[src/rtl/bus_arb_pkg.sv]
// Shared types and default sizes for the two-requester round-robin bus arbiter.
// Holds the FSM state encoding and the tie-break rule used at grant time.
package bus_arb_pkg;

   localparam int ARB_DATA_W  = 32;
   localparam int ARB_BURST_W = 4;
   localparam int ARB_TIMEOUT = 255;

   typedef enum logic {
      IDLE = 1'b0,
      XFER = 1'b1
   } arbState_e;

   // Returns the requester index to grant; a tie goes to whoever did not win last time.
   function automatic logic pickWinner(input logic req0, input logic req1, input logic lastWinner);
      logic w;
      if (req0 && req1) begin
         w = ~lastWinner;
      end else begin
         w = req1;
      end
      return w;
   endfunction

endpackage

[src/rtl/bus_arbiter_2to1_mux.sv]
// Team 2:1 data mux shared by both requesters; select 0 passes i_bitA, 1 passes i_bitB.
module Mux2to1_32bit
   import bus_arb_pkg::*;
#(
   parameter int W = ARB_DATA_W
) (
   input  logic [W-1:0] i_bitA,
   input  logic [W-1:0] i_bitB,
   input  logic         i_bitS,
   output logic [W-1:0] o_bitY
);

   assign o_bitY = i_bitS ? i_bitB : i_bitA;

endmodule

[src/rtl/bus_arbiter_2to1.sv]
// Round-robin 2:1 burst arbiter driving a shared beat port and its data mux.
// Define ARB_TIMEOUT_EN to add a stall watchdog that aborts a stuck burst and pulses o_err.
module bus_arbiter_2to1
   import bus_arb_pkg::*;
#(
   parameter int DATA_W  = ARB_DATA_W,
   parameter int BURST_W = ARB_BURST_W
`ifdef ARB_TIMEOUT_EN
   ,
   parameter int TIMEOUT = ARB_TIMEOUT
`endif
) (
   input  logic              i_clk,
   input  logic              i_rst_n,
   input  logic              i_req0,
   input  logic              i_req1,
   input  logic [BURST_W-1:0] i_len0,
   input  logic [BURST_W-1:0] i_len1,
   input  logic [DATA_W-1:0] i_data0,
   input  logic [DATA_W-1:0] i_data1,
   input  logic              i_ready,
   output logic              o_gnt0,
   output logic              o_gnt1,
   output logic              o_ack0,
   output logic              o_ack1,
   output logic              o_sel,
   output logic              o_valid,
   output logic [DATA_W-1:0] o_data,
   output logic              o_last,
   output logic              o_busy,
   output logic              o_err
);

   arbState_e          state_q, state_d;
   logic               gnt0_q, gnt0_d;
   logic               gnt1_q, gnt1_d;
   logic               sel_q, sel_d;
   logic               lastWinner_q, lastWinner_d;
   logic [BURST_W-1:0] beatCnt_q, beatCnt_d;
   logic               winner;
   logic               accept;

`ifdef ARB_TIMEOUT_EN
   localparam int STALL_W = $clog2(TIMEOUT + 1);
   logic [STALL_W-1:0] stall_q, stall_d;
   logic               err_q, err_d;
`endif

   assign winner = pickWinner(i_req0, i_req1, lastWinner_q);
   assign accept = (state_q == XFER) && i_ready;

   always_ff @(posedge i_clk or negedge i_rst_n) begin
      if (!i_rst_n) begin
         state_q      <= IDLE;
         gnt0_q       <= 1'b0;
         gnt1_q       <= 1'b0;
         sel_q        <= 1'b0;
         lastWinner_q <= 1'b1;
         beatCnt_q    <= '0;
`ifdef ARB_TIMEOUT_EN
         stall_q      <= '0;
         err_q        <= 1'b0;
`endif
      end else begin
         state_q      <= state_d;
         gnt0_q       <= gnt0_d;
         gnt1_q       <= gnt1_d;
         sel_q        <= sel_d;
         lastWinner_q <= lastWinner_d;
         beatCnt_q    <= beatCnt_d;
`ifdef ARB_TIMEOUT_EN
         stall_q      <= stall_d;
         err_q        <= err_d;
`endif
      end
   end

   // Requests are only looked at in IDLE, so anything raised mid-burst waits for the turnaround cycle.
   always_comb begin
      state_d      = state_q;
      gnt0_d       = gnt0_q;
      gnt1_d       = gnt1_q;
      sel_d        = sel_q;
      lastWinner_d = lastWinner_q;
      beatCnt_d    = beatCnt_q;
      case (state_q)
         IDLE: begin
            if (i_req0 || i_req1) begin
               state_d      = XFER;
               gnt0_d       = ~winner;
               gnt1_d       = winner;
               sel_d        = winner;
               lastWinner_d = winner;
               beatCnt_d    = winner ? i_len1 : i_len0;
            end
         end
         XFER: begin
            if (accept) begin
               if (beatCnt_q == '0) begin
                  state_d = IDLE;
                  gnt0_d  = 1'b0;
                  gnt1_d  = 1'b0;
               end else begin
                  beatCnt_d = beatCnt_q - 1'b1;
               end
            end
         end
         default: begin
            state_d = IDLE;
            gnt0_d  = 1'b0;
            gnt1_d  = 1'b0;
         end
      endcase
`ifdef ARB_TIMEOUT_EN
      stall_d = '0;
      err_d   = 1'b0;
      // The abort fires on the stall cycle that brings the run of consecutive stalls up to TIMEOUT.
      if ((state_q == XFER) && !i_ready) begin
         if (stall_q == STALL_W'(TIMEOUT - 1)) begin
            state_d = IDLE;
            gnt0_d  = 1'b0;
            gnt1_d  = 1'b0;
            err_d   = 1'b1;
         end else begin
            stall_d = stall_q + 1'b1;
         end
      end
`endif
   end

   always_comb begin
      o_valid = 1'b0;
      o_busy  = 1'b0;
      o_last  = 1'b0;
      if (state_q == XFER) begin
         o_valid = 1'b1;
         o_busy  = 1'b1;
         o_last  = (beatCnt_q == '0);
      end
   end

   assign o_gnt0 = gnt0_q;
   assign o_gnt1 = gnt1_q;
   assign o_ack0 = gnt0_q & i_ready;
   assign o_ack1 = gnt1_q & i_ready;
   assign o_sel  = sel_q;

`ifdef ARB_TIMEOUT_EN
   assign o_err = err_q;
`else
   assign o_err = 1'b0;
`endif

   Mux2to1_32bit #(
      .W(DATA_W)
   ) dataMux (
      .i_bitA(i_data0),
      .i_bitB(i_data1),
      .i_bitS(sel_q),
      .o_bitY(o_data)
   );

endmodule
[config.mk]
export PLATFORM = asap7
export DESIGN_NAME = bus_arbiter_2to1
export DESIGN_NICKNAME = d
export VERILOG_FILES = /design/src/rtl/bus_arb_pkg.sv /design/src/rtl/bus_arbiter_2to1_mux.sv /design/src/rtl/bus_arbiter_2to1.sv
export SDC_FILE = /design/constraint.sdc
export NUM_CORES = 1
export LEC_CHECK = 0
export BUFFER_PORTS_ARGS = -buffer_cell BUFx2_ASAP7_75t_R
export CAP_MARGIN = 10
export CORE_ASPECT_RATIO = 0.7
export CORE_MARGIN = 0.5
export CORE_UTILIZATION = 36
export CORNER = TC
export CTS_BUF_LIST = BUFx4_ASAP7_75t_R BUFx8_ASAP7_75t_R
export DETAILED_ROUTE_END_ITERATION = 16
export PLACE_DENSITY = 0.78
export SYNTH_ARGS = -nofsm -noshare
export SYNTH_HDL_FRONTEND = slang
export SYNTH_HIERARCHICAL = 1
export SYNTH_MINIMUM_KEEP_SIZE = 0
export SYNTH_SLANG_ARGS = --single-unit
[constraint.sdc]
# times in ps, capacitances in fF
create_clock -name i_clk -period 194 [get_ports i_clk]
set_input_delay 0 -clock i_clk [delete_from_list [all_inputs] [get_ports i_clk]]
set_output_delay 0 -clock i_clk [all_outputs]
set_load 0.5 [all_outputs]
* Yosys cells after proc, flatten, opt, wreduce, memory -nomap -nowiden *
Index checks and enable logic that the tools add are counted.

storage, ports and cells
  bits in registers = 9
  input bits = 77
  output and inout port bits = 41
  logic and storage cells = 42

operators by class
  add/subtract/negate cells = 1
  eq/ne operators = 4
  multiplexer cells = 19
  bitwise gates (word level) = 5
  reductions and logical operators = 7

operators by type and width
  kind                                                                     number
  32-bit two-way mux                                                       1
  4-bit two-way mux                                                        4
  1-bit two-way mux                                                        10
  4-bit case mux with 2 select lines                                       1
  1-bit case mux with 2 select lines                                       3
  3-bit AND reduction                                                      2
  4-bit zero test                                                          1
  2-bit by 1-bit inequality test with 1-bit output, second input constant  2
  2-bit inequality test, second input constant                             2
  4-bit by 1-bit subtractor with 4-bit output, second input constant       1
  1-bit NOT                                                                3
  1-bit AND                                                                2
  1-bit logical AND                                                        2
  2-bit AND reduction                                                      1
  1-bit logical OR                                                         1

* Depth between registers and ports, before layout *
Gate-level depths: netlist of the first run.

  word-level depth = 5
  mapped depth = 5
  depth with buffers taken out = 4

* Hierarchy *
Netlist of the first run, hierarchy kept.

modules (own cells, without submodules)
  module            times used  cells each  area each (um^2)  sequential area each (um^2)
  bus_arbiter_2to1  1           71          9.127             3.412
  Mux2to1_32bit     1           71          6.969             0.000

* Worst setup path after synthesis of the first run *
No wires, ideal clock.

  path kind = register to register
  from = register beatCnt_q[0]
  to = register beatCnt_q[2]
  library setup time = 20.5 ps
  arrival time = 194.2 ps
  required time = 173.5 ps
  slack = -20.7 ps
  stages on the path, launching flop included = 5
  path buffers = 0
  clock period less this slack = 214.7 ps
  path through = DFFASRHQNx1 > AND4x2 > OA31x2 > AO21x1 > AO221x2

between the ends
  word-level cells in the longest chain between the ends = 4
  elaborated cells on any way between the ends = 7
  those cells by class = add/sub: 1; eq/ne: 1; mux: 3; reduce/logical: 2

ends and longest elaborated chain
  item                                         RTL line                 source
  start, declared                              bus_arbiter_2to1.sv:39   logic [BURST_W-1:0] beatCnt_q, beatCnt_d;
  start signal, assigned                       bus_arbiter_2to1.sv:70   beatCnt_q <= beatCnt_d;
  4-bit by 1-bit subtractor with 4-bit output  bus_arbiter_2to1.sv:104  beatCnt_d = beatCnt_q - 1'b1;
  4-bit two-way mux                            bus_arbiter_2to1.sv:99   if (beatCnt_q == '0) begin
  4-bit two-way mux                            bus_arbiter_2to1.sv:98   if (accept) begin
  4-bit case mux with 2 select lines           bus_arbiter_2to1.sv:86   case (state_q)

Several ways; a longest one is shown, not always the timed one. The select of a mux whose other input is x is not followed.
A chain may end at the register's enable or synchronous reset.

* Final worst setup path of the first run *
  from = register sel_q (netlist: o_sel)
  to = output port o_data[7]

between the ends
  word-level cells in the longest chain between the ends = 1

ends and longest elaborated chain
  item                    RTL line                    source
  start, declared         bus_arbiter_2to1.sv:37      logic sel_q, sel_d;
  start signal, assigned  bus_arbiter_2to1.sv:68      sel_q <= sel_d;
  32-bit two-way mux      bus_arbiter_2to1_mux.sv:13  assign o_bitY = i_bitS ? i_bitB : i_bitA;
  end, declared           bus_arbiter_2to1.sv:28      output logic [DATA_W-1:0] o_data,

No other way between the ends.

==> results.yml, run 1 <==
critical_path:
  start_kind: "flop"
  critPathTopFamily: "buffers and inverters"
  crit_buf_inv: 3
  timing.critical_path.from: "o_sel"
  worstPathCellList: "INVx2 -> BUFx6f -> AND2x2 -> AO21x2 -> BUFx2"
  cp.required_ps: 194
  cp.arrival_ps: 219
  cpMaxStageDelayCell: "DFFASRHQNx1"
  rr_startpoint: "state_q"
  critPathMaxFanout: 18
  end_kind: "output port"
  crit_path_max_incr_delay_ps: 58
  crit_type: "flop to output port"
yosys:
  ys_seq_area_frac: 0.212
  synth_top_flop_cell: "DFFASRHQNx1"
  synthArstFlopShare: 1.00
  yosysUniqueCellTypes: 29
  synth_cells: 142
  avgSynthCellArea_sq_um: 0.113
  yosysWarningCount: 33
  synth_area_sq_um: 16.1
  synth_seq_cells: 9
timing:
  clock_skew_ps: 2.06
  period_share: 1.13
  max_slew_margin: 0.802
  hold_violations: 0
  worst_pin_slew_ps: 63.4
  finalSetupViolations: 40
  min_period_ps: 219
  grt_setup_unrepaired: "yes"
  clock.fmax_mhz: 4570
  worst_slack_ps: -25.0
  drv_slew: 0
layout:
  areaGrowthSynthToFinish_pct: 76.6
  fillers: 258
  multi_input_area_sq_um: 10.6
  fin_nets: 367
  drive_gt1_frac: 0.806
  final_util: 0.663
  antenna_cells: 0
  regArea_sq_um: 3.41
clock_tree:
  cts_inserted_buffers: 3
  clockBufferDepth: 2
  clkSlewWorstSetupHoldPaths_ps: 15
  root_buffer: "BUFx4"
  worstSkewPairLatency_ps: 47
  htreeDepth: 1
  clock-sinks: 9
  cts_tree: "built"
status:
  violations: "setup timing"
  outcome: "finished with violations"
grt:
  grt_overflow: 0
  track_usage: 0.0923
  grt_pass1_vias: 1692
  grt_first_pass_wirelength_um: 697
  grt_max_degree: 33
power_and_ir_drop:
  power.density_nw_per_um2: 26200
  ir_worst_vdd_mv: 8.26
  p_leak_nw: 26.4
floorplan:
  die_area_sq_um: 59.3
  die_height_um: 6.59
  ioPinCount: 118
  rows: 20
  start_util: 0.376
  core_area_sq_um: 42.9
  dieWidth_um: 8.99
job:
  drv_cap: 0
min_path:
  min_path_type: "primary input to flop"
  hp-start: "i_req1"
detailed_routing:
  viasPerCell: 5.74
  ant_nets: 0
  first_pass_iters: 3
  routedWlPerCell_um: 1.42
  first_iter_violations: 13
  num_vias: 1889
  routed_wl_um: 467
  drcViolationCount: 0
place:
  pre_cts_slack_ps: -15.8
  dpl.hpwl_um: 376
  gp_congestion: 0.516
  numPortBuffers: 116
-- metal layers --
metal | up-vias | wire (um) | global-route usage
M7 | - | 0 | 0
M6 | 0 | 0 | 0
M5 | 0 | 31 | 0.0430
M4 | 59 | 79 | 0.0351
M3 | 167 | 198 | 0.169
M2 | 898 | 157 | 0.210
M1 | 765 | - | -
-- cell usage after synthesis, types with 3 or more instances --
| cell | count | area share |
|---|---|---|
| OA211x2 | 4 | 0.029 |
| AND2x2 | 35 | 0.19 |
| NOR2x1 | 3 | 0.016 |
| BUFx6f | 7 | 0.063 |
| DFFASRHQNx1 | 9 | 0.21 |
| AO21x2 | 30 | 0.19 |
| AO21x1 | 9 | 0.049 |
| AND3x1 | 4 | 0.022 |
| INVx1 | 15 | 0.041 |
-- final timing paths --
check,endpoint,slack (ps),cells after the start
hold / removal,lastWinner_q,1,3
setup reg to reg,beatCnt_q[2],-14,5
min in group asynchronous,state_q,13,5
max in group asynchronous,lastWinner_q,149,5
hold reg to reg,o_gnt1,74,2
setup / recovery,o_data[7],-25,5
-- placed cells by master, fill, tap and decap left out, drive strengths merged, types with 2 or more instances in the layout --
| cell type | count |
|---|---|
| INV | 17 |
| DFFASRHQN | 9 |
| AO221 | 3 |
| NAND2 | 2 |
| AO21 | 39 |
| OAI21 | 2 |
| OA211 | 4 |
| AND3 | 4 |
| OA21 | 2 |
| BUF | 149 |
| AND2 | 35 |
| NOR2 | 3 |
| AND4 | 3 |
| TIEHI | 9 |
-- where the power goes --
part / total [mW] / switching, mW / internal (mW)
clock: 0.0563 / 0.0196 / 0.0367
sequential: 0.106 / 0.0179 / 0.0883
combinational: 0.581 / 0.216 / 0.365
-- worst min-delay path, delay by kind of cell --
family | cells | cell delay (ps)
AOI/OAI and AO/OA | 1 | 18
buffers and inverters | 1 | 23
and+or+nand+nor | 1 | 20
-- repair_timing --
action / 4_1_cts / 5_1_grt
setup buffers: 4 / 9
setup endpoints to repair: 41 / 41
resized for setup: 17 / 9
hold endpoints to repair: 12 / 0
hold buffers: 7 / 0
pin swaps: 4 / 2
-- final cells by class --
class	count	area share
flip-flops and latches	9	0.120
multi-input cells	104	0.374
tie cells	10	0.0154
well taps	40	0.0410
repair buffers	145	0.403
inverters	17	0.0318
clock buffers	4	0.0144
-- state kept, by name, summed over array words and instances (netlist names) --
register / count
beatCnt_q: 4
lastWinner_q: 1
o_gnt0: 1
o_gnt1: 1
o_sel: 1
state_q: 1
-- stage by stage --
stage / setup TNS [ps] / cells / total power, mW / area [sq um] / hold WS (ps)
final: -788 / 329 / 0.744 / 28.4 / 1.05
after global routing: -1038 / 329 / 0.772 / 28.4 / 0.945
after CTS: -769 / 320 / 0.696 / 27.3 / 0.874
after detailed placement: -63.0 / 305 / 0.602 / 25.6 / 1.96
after global placement: -42.7 / 305 / 0.600 / 25.6 / 1.54
after floorplan: -62.9 / 150 / 0.465 / 16.4 / -26.7
-- cell families after synthesis --
logic type             after synthesis  synth area share
AO/OA/AOI/OAI                       56             0.386
AND/OR/NAND/NOR                     48             0.267
buffers and inverters               27             0.130
flip-flops                           9             0.212
other                                2           0.00543
Power figures use the tool's default switching activity.
==> run 2, diff against run 1 <==
--- a/config.mk
+++ b/config.mk
@@ -13,7 +13,9 @@
 export CORNER = TC
 export CTS_BUF_LIST = BUFx4_ASAP7_75t_R BUFx8_ASAP7_75t_R
 export DETAILED_ROUTE_END_ITERATION = 16
+export MAX_ROUTING_LAYER = M5
 export PLACE_DENSITY = 0.78
+export SKIP_LAST_GASP = 1
 export SYNTH_ARGS = -nofsm -noshare
 export SYNTH_HDL_FRONTEND = slang
 export SYNTH_HIERARCHICAL = 1
==> run 2 against run 1 <==
The run still ends with setup timing unresolved. Cell count decreased by 1.5%. Clock power increased by 2%. Worst setup slack better by 0.64 ps. Clock skew shrank 0.67 ps. Sequential power is essentially flat. Via count decreased by 3.5%. Register-to-register slack lost 4 ps. Fmax grew 0.29%. Combinational power shrank 6.7%. Non-clock buffer count fell by 5. First-iteration DRC count increased to 3.5 times the previous value.
==> results.yml, run 2 (synthesis results as in run 1) <==
layout:
  fillers: 267
  regArea_sq_um: 3.41
  mostFrequentLayoutCells: "BUFx2 (123), AND2x2 (35), AO21x2 (30), INVx1 (14), BUFx3 (13)"
  largest_reg_flops: 4
  antenna_cells: 0
  multi_input_area_sq_um: 10.5
  final_common_cell: "BUFx2"
  final_cell_area_sq_um: 27.5
  drive_gt1_frac: 0.789
  areaGrowthSynthToFinish_pct: 70.7
  regMostFlops: "beatCnt_q"
  fin_nets: 362
min_path:
  hp-start: "i_ready"
  hold_path_depth: 3
  min_to: "beatCnt_q[0]"
  min_path_type: "primary input to flop"
power_and_ir_drop:
  power_frac_seq: 0.150
  power.density_nw_per_um2: 25700
  power.switching_mw: 0.247
  internal-power_mw: 0.459
  power_frac_comb: 0.769
  swShare: 0.350
  pwr-share-clk: 0.081
  p_leak_nw: 24.2
  power_mw: 0.706
  ir_worst_vdd_mv: 8.38
critical_path:
  start_kind: "flop"
  cp.arrival_ps: 218
  end_kind: "output port"
  critPathMaxFanout: 32
  cp.required_ps: 194
  rr_startpoint: "state_q"
  rr_endpoint: "beatCnt_q[2]"
  timing.critical_path.from: "o_sel"
  reg2reg_slack_ps: -18
  crit_type: "flop to output port"
  reg2reg_depth: 5
timing:
  finalSetupTns_ps: -781
  clock_skew_ps: 1.40
  finalSetupViolations: 39
  max_slew_margin: 0.800
  worst_slack_ps: -24.3
  hold-worst-slack_ps: 1.47
  min_period_ps: 218
  clock.fmax_mhz: 4580
  period_share: 1.13
  drv_slew: 0
  grt_setup_unrepaired: "yes"
  worst_pin_slew_ps: 64.1
  hold_violations: 0
floorplan:
  start_util: 0.376
  ioPinCount: 118
  die_area_sq_um: 59.3
  die_height_um: 6.59
  dieWidth_um: 8.99
  rows: 20
  core_area_sq_um: 42.9
detailed_routing:
  num_vias: 1823
  routed_wl_um: 470
  drcViolationCount: 0
  ant_nets: 0
  routedWlPerCell_um: 1.45
  first_iter_violations: 45
  viasPerCell: 5.63
  first_pass_iters: 2
grt:
  grt_pass1_vias: 1712
  grt_max_degree: 33
  grt_overflow: 0
  grt_first_pass_wirelength_um: 721
  track_usage: 0.123
place:
  gp_congestion: 0.570
  dpl.hpwl_um: 384
  placed_area_sq_um: 25.6
  numPortBuffers: 116
clock_tree:
  clkSlewWorstSetupHoldPaths_ps: 15
  root_buffer: "BUFx4"
  clockBufferDepth: 2
  clock-sinks: 9
  cts_tree: "built"
  htreeDepth: 1
  worstSkewPairLatency_ps: 47
  cts_inserted_buffers: 3
job:
  drv_cap: 0
status:
  outcome: "finished with violations"
  violations: "setup timing"
## run 2: changes by cell type in the layout (fill, tap and decap cells not counted), moves of 2 or more
cell,previous run,this run
INVx2,3,1
BUFx3,16,13
INVx1,12,14
AND3x1,2,4
BUFx2,120,123
BUFx6f,9,4
## run 2: stage by stage
step / utilization / setup slack, ps / instances
detailed placement: 0.598 / -19.2 / 305
global route: 0.641 / -28.6 / 324
floorplan: - / -20.6 / 150
global placement: 0.598 / -12.1 / 305
finish: 0.641 / -24.3 / 324
CTS: 0.633 / -22.1 / 320
## run 2: critical path: stages (launching register included)
cell and delay (ps):
DFFASRHQNx1 60, INVx2 24, INVx4 28, AO21x2 36, BUFx2 19
## run 2: layout make-up
type,instances,share of cell area
inverter,17,0.0308
clock buffer,4,0.0149
multi-input combinational,104,0.383
timing repair buffer,140,0.389
sequential,9,0.124
tap,40,0.0425
tie,10,0.0159
## run 2: how the worst max path moves through the flow
stage          slack [ps]           end
6_report              -24    o_data[28]
5_1_grt               -29     o_data[2]
4_1_cts               -22    o_data[26]
3_5_place_dp          -19  beatCnt_q[2]
3_3_place_gp          -12  beatCnt_q[2]
2_1_floorplan         -21  beatCnt_q[2]
## run 2: repair_timing
action / CTS / global route
setup buffers: 3 / 4
cloned: 1 / 0
pin swaps: 1 / 1
resized for setup: 8 / 0
hold buffers: 7 / 0
hold endpoints to repair: 12 / 0
endpoints found under the setup margin: 41 / 39
## run 2: layer usage
layer / vias to the layer above / global-route usage / wire length [um]
M3: 148 / 0.170 / 193
M4: 59 / 0.0366 / 74
M7: - / - / 0
M1: 755 / - / -
M2: 861 / 0.205 / 162
M6: 0 / - / 0
M5: 0 / 0.0560 / 40
## run 2: power by group through the flow
stage | combinational (mW) | clock, mW | sequential [mW]
6_report | 0.542 | 0.0572 | 0.106
5_1_grt | 0.566 | 0.0590 | 0.108
4_1_cts | 0.532 | 0.0565 | 0.106
3_5_place_dp | 0.500 | 0 | 0.109
3_3_place_gp | 0.495 | 0 | 0.108
2_1_floorplan | 0.354 | 0 | 0.112
